`src/rtl/conv1_win_ctrl.sv`:
```
// ============================================================================
// Module   : conv1_win_ctrl
// Brief    : Raster pixel sequencer for the 5x5 first-stage convolution window.
//            Optional stall counter enabled by CONV1_WIN_CTRL_STALL_CNT_EN.
// Revision : 1.0
// ============================================================================
`default_nettype none

module conv1_win_ctrl #(
    parameter int IMG_W = 28,
    parameter int IMG_H = 28,
    parameter int K     = 5,
    parameter int CW    = 5
) (
    input  logic          clk,
    input  logic          rst_n,
    input  logic          start,
    input  logic          pix_valid,
    output logic          pix_ready,
    output logic          buf_shift_en,
    output logic          win_valid,
    input  logic          win_ready,
    output logic [CW-1:0] out_row,
    output logic [CW-1:0] out_col,
    output logic          busy,
`ifdef CONV1_WIN_CTRL_STALL_CNT_EN
    output logic [15:0]   stall_cnt,
`endif
    output logic          frame_done
);

    localparam logic [1:0] c_st_idle  = 2'd0;
    localparam logic [1:0] c_st_run   = 2'd1;
    localparam logic [1:0] c_st_drain = 2'd2;

    localparam logic [CW-1:0] c_km1      = CW'(K - 1);
    localparam logic [CW-1:0] c_col_last = CW'(IMG_W - 1);
    localparam logic [CW-1:0] c_row_last = CW'(IMG_H - 1);

    logic [1:0]    state_q, state_d;
    logic [CW-1:0] row_q, row_d;
    logic [CW-1:0] col_q, col_d;
    logic          win_valid_q, win_valid_d;
    logic [CW-1:0] out_row_q, out_row_d;
    logic [CW-1:0] out_col_q, out_col_d;
    logic          frame_done_q, frame_done_d;

    logic w_accept;
    logic w_last_pix;
    logic w_win_hit;

    // A held window may be consumed in the same cycle a new pixel is accepted.
    assign pix_ready    = (state_q == c_st_run) & (~win_valid_q | win_ready);
    assign w_accept     = pix_valid & pix_ready;
    assign buf_shift_en = w_accept;
    assign w_last_pix   = (row_q == c_row_last) & (col_q == c_col_last);
    assign w_win_hit    = (row_q >= c_km1) & (col_q >= c_km1);

    always_comb begin
        state_d      = state_q;
        row_d        = row_q;
        col_d        = col_q;
        win_valid_d  = win_valid_q;
        out_row_d    = out_row_q;
        out_col_d    = out_col_q;
        frame_done_d = 1'b0;

        case (state_q)
            c_st_idle: begin
                if (start) begin
                    state_d = c_st_run;
                    row_d   = '0;
                    col_d   = '0;
                end
            end
            c_st_run: begin
                if (w_accept && w_last_pix) begin
                    state_d = c_st_drain;
                end
            end
            c_st_drain: begin
                if (win_valid_q && win_ready) begin
                    state_d      = c_st_idle;
                    frame_done_d = 1'b1;
                end
            end
            default: state_d = c_st_idle;
        endcase

        if (w_accept) begin
            if (col_q == c_col_last) begin
                col_d = '0;
                row_d = (row_q == c_row_last) ? '0 : row_q + CW'(1);
            end else begin
                col_d = col_q + CW'(1);
            end
        end

        // The window for a pixel is complete once its bottom-right tap arrives.
        if (w_accept && w_win_hit) begin
            win_valid_d = 1'b1;
            out_row_d   = row_q - c_km1;
            out_col_d   = col_q - c_km1;
        end else if (win_ready) begin
            win_valid_d = 1'b0;
        end
    end

    always_ff @(posedge clk) begin
        if (!rst_n) begin
            state_q      <= c_st_idle;
            row_q        <= '0;
            col_q        <= '0;
            win_valid_q  <= 1'b0;
            out_row_q    <= '0;
            out_col_q    <= '0;
            frame_done_q <= 1'b0;
        end else begin
            state_q      <= state_d;
            row_q        <= row_d;
            col_q        <= col_d;
            win_valid_q  <= win_valid_d;
            out_row_q    <= out_row_d;
            out_col_q    <= out_col_d;
            frame_done_q <= frame_done_d;
        end
    end

    assign win_valid  = win_valid_q;
    assign out_row    = out_row_q;
    assign out_col    = out_col_q;
    assign frame_done = frame_done_q;
    assign busy       = (state_q == c_st_run) | (state_q == c_st_drain);

`ifdef CONV1_WIN_CTRL_STALL_CNT_EN
    logic [15:0] stall_cnt_q, stall_cnt_d;

    always_comb begin
        stall_cnt_d = stall_cnt_q;
        if ((state_q == c_st_idle) && start) begin
            stall_cnt_d = '0;
        end else if (win_valid_q && !win_ready && (stall_cnt_q != 16'hFFFF)) begin
            stall_cnt_d = stall_cnt_q + 16'd1;
        end
    end

    always_ff @(posedge clk) begin
        if (!rst_n) begin
            stall_cnt_q <= '0;
        end else begin
            stall_cnt_q <= stall_cnt_d;
        end
    end

    assign stall_cnt = stall_cnt_q;
`endif

endmodule

`default_nettype wire
```
`config.mk`:
```
export PLATFORM = asap7
export DESIGN_NAME = conv1_win_ctrl
export DESIGN_NICKNAME = d
export VERILOG_FILES = /design/src/rtl/conv1_win_ctrl.sv
export SDC_FILE = /design/constraint.sdc
export NUM_CORES = 1
export LEC_CHECK = 0
export ABC_AREA = 1
export BUFFER_PORTS_ARGS = -buffer_cell BUFx2_ASAP7_75t_R
export CAP_MARGIN = 20
export CORE_MARGIN = 2
export CORE_UTILIZATION = 57
export CORNER = BC
export CTS_CLUSTER_SIZE = 24
export DETAILED_ROUTE_END_ITERATION = 10
export PLACE_DENSITY_LB_ADDON = 0.05
export SYNTH_ARGS = -nofsm -noshare
export SYNTH_HDL_FRONTEND = slang
export SYNTH_SLANG_ARGS = --single-unit
```
`constraint.sdc`:
```
# times in ps, capacitances in fF
create_clock -name clk -period 190 [get_ports clk]
set_input_delay 28.5 -clock clk [delete_from_list [all_inputs] [get_ports clk]]
set_output_delay 28.5 -clock clk [all_outputs]
set_load 3 [all_outputs]
```
==> impl_metrics.env, run 1 <==
export IMPL_status="finished, final reports clean"
export IMPL_pin_count=20
export IMPL_synth_adder_area_share=0
export IMPL_route_vias_total=1319
export IMPL_crit_arrival_ps=155
export IMPL_area_delta_synth_final_pct=17.47
export IMPL_drt_initial_drc_count=24
export IMPL_end_kind="output port"
export IMPL_path_max_fanout=6
export IMPL_synth_simple_gate_area_share=0.2993
export IMPL_place_inst=228
export IMPL_wirelength_um=335
export IMPL_rr_worst_depth=6
export IMPL_rsz0062_at_grt="false"
export IMPL_drv_cap=0
export IMPL_fillers=181
export IMPL_cts_hold_buf=0
export IMPL_root_buffer="BUFx2"
export IMPL_worst_slew_pin_slew_ps=58.94
export IMPL_hp_class="in -> reg"
export IMPL_avgRoutedWirePerCell_um=1.432
export IMPL_cts_buffers=3
export IMPL_ys_warn_count=1
export IMPL_min_from="rst_n"
export IMPL_synth_compound_area_frac=0.2297
export IMPL_path_class="reg -> out"
export IMPL_coreArea_um2=33.37
export IMPL_clk_path_buf_depth=2
export IMPL_htree_num_levels=1
export IMPL_r2r_start="col_q[3]"
export IMPL_via_per_inst=5.637
export IMPL_yosysUniqueCellTypes=22
export IMPL_rows=21
export IMPL_fin_nets=198
export IMPL_first_global_vias=1250
export IMPL_report_final_slew_viol_count=0
export IMPL_fin_cells=234
export IMPL_die_height_um=9.941
export IMPL_fin_crit_ps=183.1
export IMPL_final_cell_mix="INVx1, NAND2x1, DFFHQNx1"
export IMPL_gp_congestion=0.5033
export IMPL_dr_pass1_iters=2
export IMPL_rrSetupSlack_ps=14
export IMPL_worstHoldEndpoint="out_col[3]"
export IMPL_hpwl_um=280.8
export IMPL_crit_required_ps=162
export IMPL_grt_pass1_wl_um=563
export IMPL_grt_start_max_net_pins=14
export IMPL_dieWidth_um=9.941
export IMPL_pwr_density_cell_nw_per_um2=13520
export IMPL_irDropWorstVdd_v=0.008056
export IMPL_start_kind="flop"
export IMPL_skew_ps=3.712
export IMPL_whs_ps=8.673
export IMPL_synth_net_count=166
export IMPL_finalSetupViolCount=0
export IMPL_drc=0
export IMPL_antenna_left=0
export IMPL_die_area_um2=98.82
export IMPL_avgSynthCellArea_um2=0.1250
export IMPL_ys_ff_latch=24
export IMPL_insertedDiodeCount=0
export IMPL_syn_inst=161
export IMPL_leakagePower_nw=14.27
export IMPL_clk_pin_slew_ps=31
export IMPL_setup_tns_ps=0
export IMPL_grt_ovfl_total=0
export IMPL_total_power_mw=0.3196
export IMPL_holdPathStages=3
export IMPL_syn_area_um2=20.12
export IMPL_fmax_ghz=5.462
export IMPL_synthXorXnorAreaFrac=0.03188
export IMPL_grt_usage=0.04328
export IMPL_cts_tree="done"
export IMPL_insertion_delay_ps=37
export IMPL_synth_comb_area_leader="simple AND/OR/NAND/NOR gates"
export IMPL_initial_core_util=0.6029
export IMPL_post_route_period_util=0.9636
export IMPL_io_buffer_count=19
export IMPL_drive_gt1_frac=0.2760
export IMPL_r2r_end="out_row[1]"
export IMPL_hold_viol_final=0
export IMPL_final_core_util=0.7082
export IMPL_cts_sinks=24
export IMPL_final_common_cell="INVx1"
export IMPL_synth_seq_area_share=0.3478
export IMPL_max_slew_margin_rel=0.8158
[power by group]
part	total (mW)	switching (mW)	internal [mW]
combinational	0.0339	0.0221	0.0117
clock	0.0929	0.0586	0.0343
sequential	0.193	0.00175	0.191
total	0.320	0.0825	0.237
[registers in the layout (all words and copies together), names as in the netlist]
| register | flops |
|---|---|
| out_col | 5 |
| row_q | 5 |
| win_valid | 1 |
| out_row | 5 |
| frame_done | 1 |
| state_q | 2 |
| col_q | 5 |
[worst max-delay path by stage]
stage,startpoint,to,slack (ps)
6_report,state_q[0],buf_shift_en,7
3_5_place_dp,state_q[1],row_q[2],13
4_1_cts,state_q[0],buf_shift_en,3
3_3_place_gp,state_q[1],row_q[3],17
5_1_grt,state_q[0],buf_shift_en,2
2_1_floorplan,state_q[0],out_col[4],16
[worst max-delay path, stage by stage (launching register included)]
cell and delay [ps]:
DFFHQNx2 51, INVx2 9, NAND2x2 14, NOR3x2 20, BUFx2 23
[synthesized netlist by cell type]
master    instances  area share
BUFx12f           1       0.013
AOI21x1          16       0.093
AOI211x1          5       0.043
NOR2x2            1      0.0072
INVx1            30       0.065
NAND2x1          23        0.10
BUFx2             2      0.0072
XOR2x2            3       0.024
NAND3x1           6       0.048
AND2x2            1      0.0043
NAND2x2           2       0.014
NOR2x1           20       0.087
AO21x1            4       0.017
OA21x2            7       0.036
INVx2             2      0.0058
DFFHQNx1         24        0.35
AND5x1            1      0.0058
XNOR2x2           1      0.0080
AND3x1            3       0.013
NOR3x2            1       0.014
AND4x1            1      0.0051
OAI21x1           7       0.041
[stage by stage]
step                setup WS (ps)  cell area [um^2]
finish                      6.925             23.63
global route                1.550             23.63
CTS                         3.054             23.46
detailed placement          12.98             23.11
global placement            16.80             23.11
floorplan                   15.63             20.12
[per-layer routing]
metal | global-route usage | wire, um | vias up
M6 | 0 | 0 | 0
M5 | 0.01167 | 8 | 0
M2 | 0.09623 | 146 | 689
M7 | 0 | 0 | -
M1 | - | - | 567
M4 | 0.01803 | 23 | 11
M3 | 0.08445 | 157 | 52
[final cells by class]
class	instances	area [um^2]	share of cell area
sequential	24	7.013	0.2967
multi-input combinational	102	11.28	0.4775
tap	42	1.225	0.05182
timing repair buffer	30	2.347	0.09932
inverter	32	1.429	0.06046
clock buffer	4	0.3353	0.01419
[kinds of logic after synthesis]
kind of cell / after synthesis
simple gates: 59
buf+inv: 35
flops: 24
compound gates: 39
xor+xnor: 4
[timing repair]
action	4_1_cts	5_1_grt
setup buffers	0	2
cloned	0	0
setup endpoints to repair	1	1
resized for setup	1	0
No activity file was read; power rests on OpenSTA's default activity.
==> run 2, diff against run 1 <==
MAX_ROUTING_LAYER = M5   (was not set)
==> run 2 against run 1 <==
Compared with the run above: design area decreased by 0.49%; setup slack improved by 2.0 ps; wire length increased by 0.90%; die area unchanged; power decreased by 4.4%; maximum frequency increased by 1.1%; non-clock buffer count unchanged; global-route usage increased by 1.4 points; clock power decreased by 15%; via count increased by 0.30%; critical path depth unchanged; highest routed layer unchanged.
==> impl_metrics.env, run 2 (synthesized netlist as in run 1, its figures left out) <==
export IMPL_whs_ps=9.766
export IMPL_cts_sinks=24
export IMPL_status="finished, final reports clean"
export IMPL_final_cell_mix="INVx1, NAND2x1, DFFHQNx1"
export IMPL_cts_hold_buf=0
export IMPL_irDropWorstVdd_v=0.007449
export IMPL_drt_initial_drc_count=11
export IMPL_path_class="reg -> out"
export IMPL_clk_pin_slew_ps=31
export IMPL_grt_ovfl_total=0
export IMPL_hold_viol_final=0
export IMPL_end_kind="output port"
export IMPL_clk_path_buf_depth=2
export IMPL_dieWidth_um=9.941
export IMPL_m3_wirelength_um=157
export IMPL_htree_num_levels=1
export IMPL_crit_required_ps=162
export IMPL_wirelength_um=338
export IMPL_final_common_cell="INVx1"
export IMPL_start_kind="flop"
export IMPL_hp_class="in -> reg"
export IMPL_leakagePower_nw=14.18
export IMPL_fmax_ghz=5.524
export IMPL_antenna_left=0
export IMPL_top_usage_layer="M2"
export IMPL_drive_gt1_frac=0.2723
export IMPL_root_buffer="BUFx2"
export IMPL_finalSetupViolCount=0
export IMPL_via_per_inst=5.678
export IMPL_rows=21
export IMPL_area_delta_synth_final_pct=16.89
export IMPL_crit_arrival_ps=153
export IMPL_setup_tns_ps=0
export IMPL_grt_start_max_net_pins=13
export IMPL_fin_crit_ps=181.0
export IMPL_place_ws_ps=13.21
export IMPL_rr_worst_depth=6
export IMPL_skew_ps=4.215
export IMPL_pwr_density_cell_nw_per_um2=12990
export IMPL_drc=0
export IMPL_seq_area_um2=7.013
export IMPL_pin_count=20
export IMPL_insertion_delay_ps=37
export IMPL_first_global_vias=1240
export IMPL_place_inst=228
export IMPL_grt_usage=0.05762
export IMPL_rrSetupSlack_ps=14
export IMPL_wirelength_m2_um=151
export IMPL_gp_congestion=0.5405
export IMPL_die_height_um=9.941
export IMPL_post_route_period_util=0.9529
export IMPL_grtUsagem4=0.01967
export IMPL_holdPathStages=3
export IMPL_coreArea_um2=33.37
export IMPL_rsz0062_at_grt="false"
export IMPL_die_area_um2=98.82
export IMPL_insertedDiodeCount=0
export IMPL_max_slew_margin_rel=0.8190
export IMPL_avgRoutedWirePerCell_um=1.451
export IMPL_worst_slew_pin_slew_ps=57.93
export IMPL_hpwl_um=279.6
export IMPL_dr_pass1_iters=2
export IMPL_grt_pass1_wl_um=575
export IMPL_route_vias_total=1323
export IMPL_multi_input_area_um2=11.28
export IMPL_io_buffer_count=19
export IMPL_grt_util_m2=0.1016
export IMPL_fin_nets=198
export IMPL_fillers=180
export IMPL_grtUsagem3=0.08289
export IMPL_path_max_fanout=6
export IMPL_final_core_util=0.7047
export IMPL_report_final_slew_viol_count=0
export IMPL_layout_setup_ws_ps=8.957
export IMPL_fin_cells=233
export IMPL_initial_core_util=0.6029
export IMPL_cts_buffers=3
export IMPL_drv_cap=0
export IMPL_cts_tree="done"
export IMPL_m4_length_um=21
## run 2: changes by cell type in the layout (fill, tap and decap cells not counted), sizes merged
cell / before / now
BUF: 34 / 33
## run 2: path summary, 6_finish.rpt
check / to / start
max: buf_shift_en / state_q[0]
min: out_col[3] / rst_n
max reg2reg: out_row[0] / col_q[3]
min reg2reg: out_col[3] / out_col[3]
## run 2: area by class of cell
class	count	share of cell area
inverters	32	0.06076
clock buffers	3	0.009299
flip-flops and latches	24	0.2982
multi-input cells	102	0.4799
well taps	42	0.05208
repair buffers	30	0.09981
## run 2: worst max-delay path: stages (launching register included)
cell	delay, ps
DFFHQNx2	49
INVx2	9
NAND2x2	14
NOR3x2	20
BUFx2	23
## run 2: power by group
part           switching [mW]  internal (mW)
sequential            0.00152          0.191
clock                  0.0570         0.0218
combinational          0.0223         0.0117
total                  0.0809          0.225
## run 2: metrics by stage
| step | area [um^2] | power, mW |
|---|---|---|
| after detailed placement | 23.11 | 0.2323 |
| after CTS | 23.33 | 0.3037 |
| final | 23.52 | 0.3054 |
| after global routing | 23.52 | 0.3144 |
| after global placement | 23.11 | 0.2319 |
| after floorplan | 20.12 | 0.2243 |
## run 2: per-layer routing
layer / part of all wire / up-vias
M1: - / 566
M3: 0.46 / 33
M2: 0.45 / 713
M5: 0.024 / 0
M6: 0 / 0
M4: 0.062 / 11
M7: 0 / -
## run 2: what timing repair did
action / CTS / global route
setup buffers: 0 / 2
endpoints found under the setup margin: 0 / 1
gates resized for setup: 0 / 1
==> run 3, diff against run 2 <==
ABC_AREA = not set   (was 1)
==> run 3 against run 2 <==
Compared with the run above: sequential cell count is the same; via count is 12% higher; critical path depth unchanged; critical path type unchanged; largest cell class unchanged; highest routed layer unchanged.
==> impl_metrics.env, run 3 <==
export IMPL_m3_wirelength_um=181
export IMPL_design_area_um2=22.58
export IMPL_p_seq_frac=0.621
export IMPL_ys_ff_latch=24
export IMPL_fin_cells=228
export IMPL_path_max_fanout=3
export IMPL_gp_congestion=0.5383
export IMPL_clk_path_buf_depth=2
export IMPL_switching_share=0.2599
export IMPL_whs_ps=7.923
export IMPL_coreArea_um2=30.91
export IMPL_crit_cells=4
export IMPL_ys_warn_count=1
export IMPL_insertedDiodeCount=0
export IMPL_synth_net_count=162
export IMPL_drv_cap=0
export IMPL_post_route_period_util=0.9715
export IMPL_clk_pin_slew_ps=32
export IMPL_avgRoutedWirePerCell_um=1.588
export IMPL_power_switching_mw=0.08022
export IMPL_final_core_util=0.7307
export IMPL_grt_start_max_net_pins=17
export IMPL_synthTopCellsByArea="DFFHQNx1, OA211x2, INVx1"
export IMPL_seq_area_um2=7.013
export IMPL_combPwrFrac=0.093
export IMPL_cp_cell_sequence="NOR2x1, OR4x1, INVx2, BUFx2"
export IMPL_rows=20
export IMPL_root_buffer="BUFx2"
export IMPL_grt_ovfl_total=0
export IMPL_async_reset_ff_frac=0
export IMPL_drt_initial_drc_count=47
export IMPL_insertion_delay_ps=37
export IMPL_crit_required_ps=162
export IMPL_cts_tree="done"
export IMPL_io_buffer_count=19
export IMPL_cts_buffers=3
export IMPL_fillers=168
export IMPL_critPathMaxStageDelay_ps=46
export IMPL_wirelength_m2_um=130
export IMPL_pwr_density_cell_nw_per_um2=13670
export IMPL_cts_hold_buf=0
export IMPL_initial_core_util=0.6264
export IMPL_r2r_start="col_q[2]"
export IMPL_path_class="reg -> out"
export IMPL_clkPwrFrac=0.286
export IMPL_skew_ps=3.094
export IMPL_min_from="rst_n"
export IMPL_yosysMostFrequentCell="INVx1"
export IMPL_place_inst=218
export IMPL_die_height_um=9.828
export IMPL_hp_class="in -> reg"
export IMPL_fin_crit_ps=184.6
export IMPL_final_cell_mix="INVx1, DFFHQNx1, BUFx2"
export IMPL_avgSynthCellArea_um2=0.1233
export IMPL_dieWidth_um=9.828
export IMPL_syn_inst=157
export IMPL_holdPathStages=2
export IMPL_m4_length_um=36
export IMPL_p_int_mw=0.2284
export IMPL_grt_pass1_wl_um=579
export IMPL_synth_top_cell_area_share=0.3614
export IMPL_rr_worst_depth=5
export IMPL_multi_input_area_um2=9.812
export IMPL_drc=0
export IMPL_total_power_mw=0.3086
export IMPL_dr_pass1_iters=4
export IMPL_route_vias_total=1478
export IMPL_hold_viol_final=0
export IMPL_rrSetupSlack_ps=13
export IMPL_worst_slew_pin_slew_ps=39.90
export IMPL_cp_top_family="flip-flops"
export IMPL_start_kind="flop"
export IMPL_first_global_vias=1322
export IMPL_wirelength_um=362
export IMPL_htree_num_levels=1
export IMPL_yosysUniqueCellTypes=27
export IMPL_crit_buf_inv=2
export IMPL_yosysTopAreaCell="DFFHQNx1"
export IMPL_synth_commonest_cells="INVx1, DFFHQNx1, OA211x2, NAND2x1"
export IMPL_die_area_um2=96.59
export IMPL_crit_start="win_valid"
export IMPL_end_kind="output port"
export IMPL_irDropWorstVdd_v=0.008035
export IMPL_finalSetupViolCount=0
export IMPL_drive_gt1_frac=0.4096
export IMPL_max_slew_margin_rel=0.8753
export IMPL_area_delta_synth_final_pct=16.64
export IMPL_pin_count=20
export IMPL_antenna_left=0
export IMPL_fmax_ghz=5.418
export IMPL_synth_seq_area_share=0.3614
export IMPL_crit_arrival_ps=156
export IMPL_final_common_cell="INVx1"
export IMPL_hpwl_um=277.9
export IMPL_leakagePower_nw=15.06
export IMPL_syn_area_um2=19.36
export IMPL_routed_top_layer="M5"
export IMPL_cts_sinks=24
export IMPL_fin_nets=194
export IMPL_grt_usage=0.05845
export IMPL_report_final_slew_viol_count=0
export IMPL_ys_flop_type="DFFHQNx1"
export IMPL_cpMaxStageDelayCell="DFFHQNx1"
export IMPL_status="finished, final reports clean"
export IMPL_via_per_inst=6.482
export IMPL_place_area_um2=21.72
==> run 3: power groups by stage <==
stage,clock [mW],sequential [mW],combinational [mW]
after CTS,0.0877,0.192,0.0258
final,0.0882,0.192,0.0287
after global routing,0.0960,0.192,0.0298
after detailed placement,0,0.199,0.0249
after floorplan,0,0.200,0.0172
after global placement,0,0.199,0.0247
==> run 3: metal layers <==
| metal | global-route usage | up-vias |
|---|---|---|
| M4 | 0.01485 | 15 |
| M1 | - | 599 |
| M3 | 0.09088 | 84 |
| M2 | 0.09482 | 780 |
| M5 | 0.01720 | 0 |
| M7 | - | - |
| M6 | - | 0 |
==> run 3: final timing paths <==
check                 end
max          buf_shift_en
min            state_q[0]
max reg2reg    out_col[1]
min reg2reg    frame_done
==> run 3: per-stage QoR <==
stage / setup slack (ps) / setup TNS [ps]
after global routing: -0.09524 / -0.09524
after detailed placement: 14.75 / 0
after CTS: 2.906 / 0
after floorplan: 0.1514 / 0
final: 5.415 / 0
after global placement: 18.12 / 0
==> run 3: what timing repair did <==
item | CTS | global route
setup buffers | 2 | 4
pin swaps | 0 | 2
cloned | 0 | 0
resized for setup | 2 | 1
endpoints found under the setup margin | 1 | 1
==> run 3: area by class of cell <==
class / count / share of cell area
timing repair buffer: 38 / 0.1349
sequential: 24 / 0.3105
inverter: 28 / 0.05552
tap: 40 / 0.05165
clock buffer: 3 / 0.009684
multi-input combinational: 94 / 0.4345
clock inverter: 1 / 0.003228
==> run 3: logic make-up (layout without fill, tap and decap cells) <==
family          Yosys count  count (layout)  share of synthesized area
compound gates           42              42                     0.2462
xor+xnor                  2               2                    0.01657
buf+inv                  39              70                     0.1318
flops                    24              24                     0.3614
simple gates             50              50                     0.2440
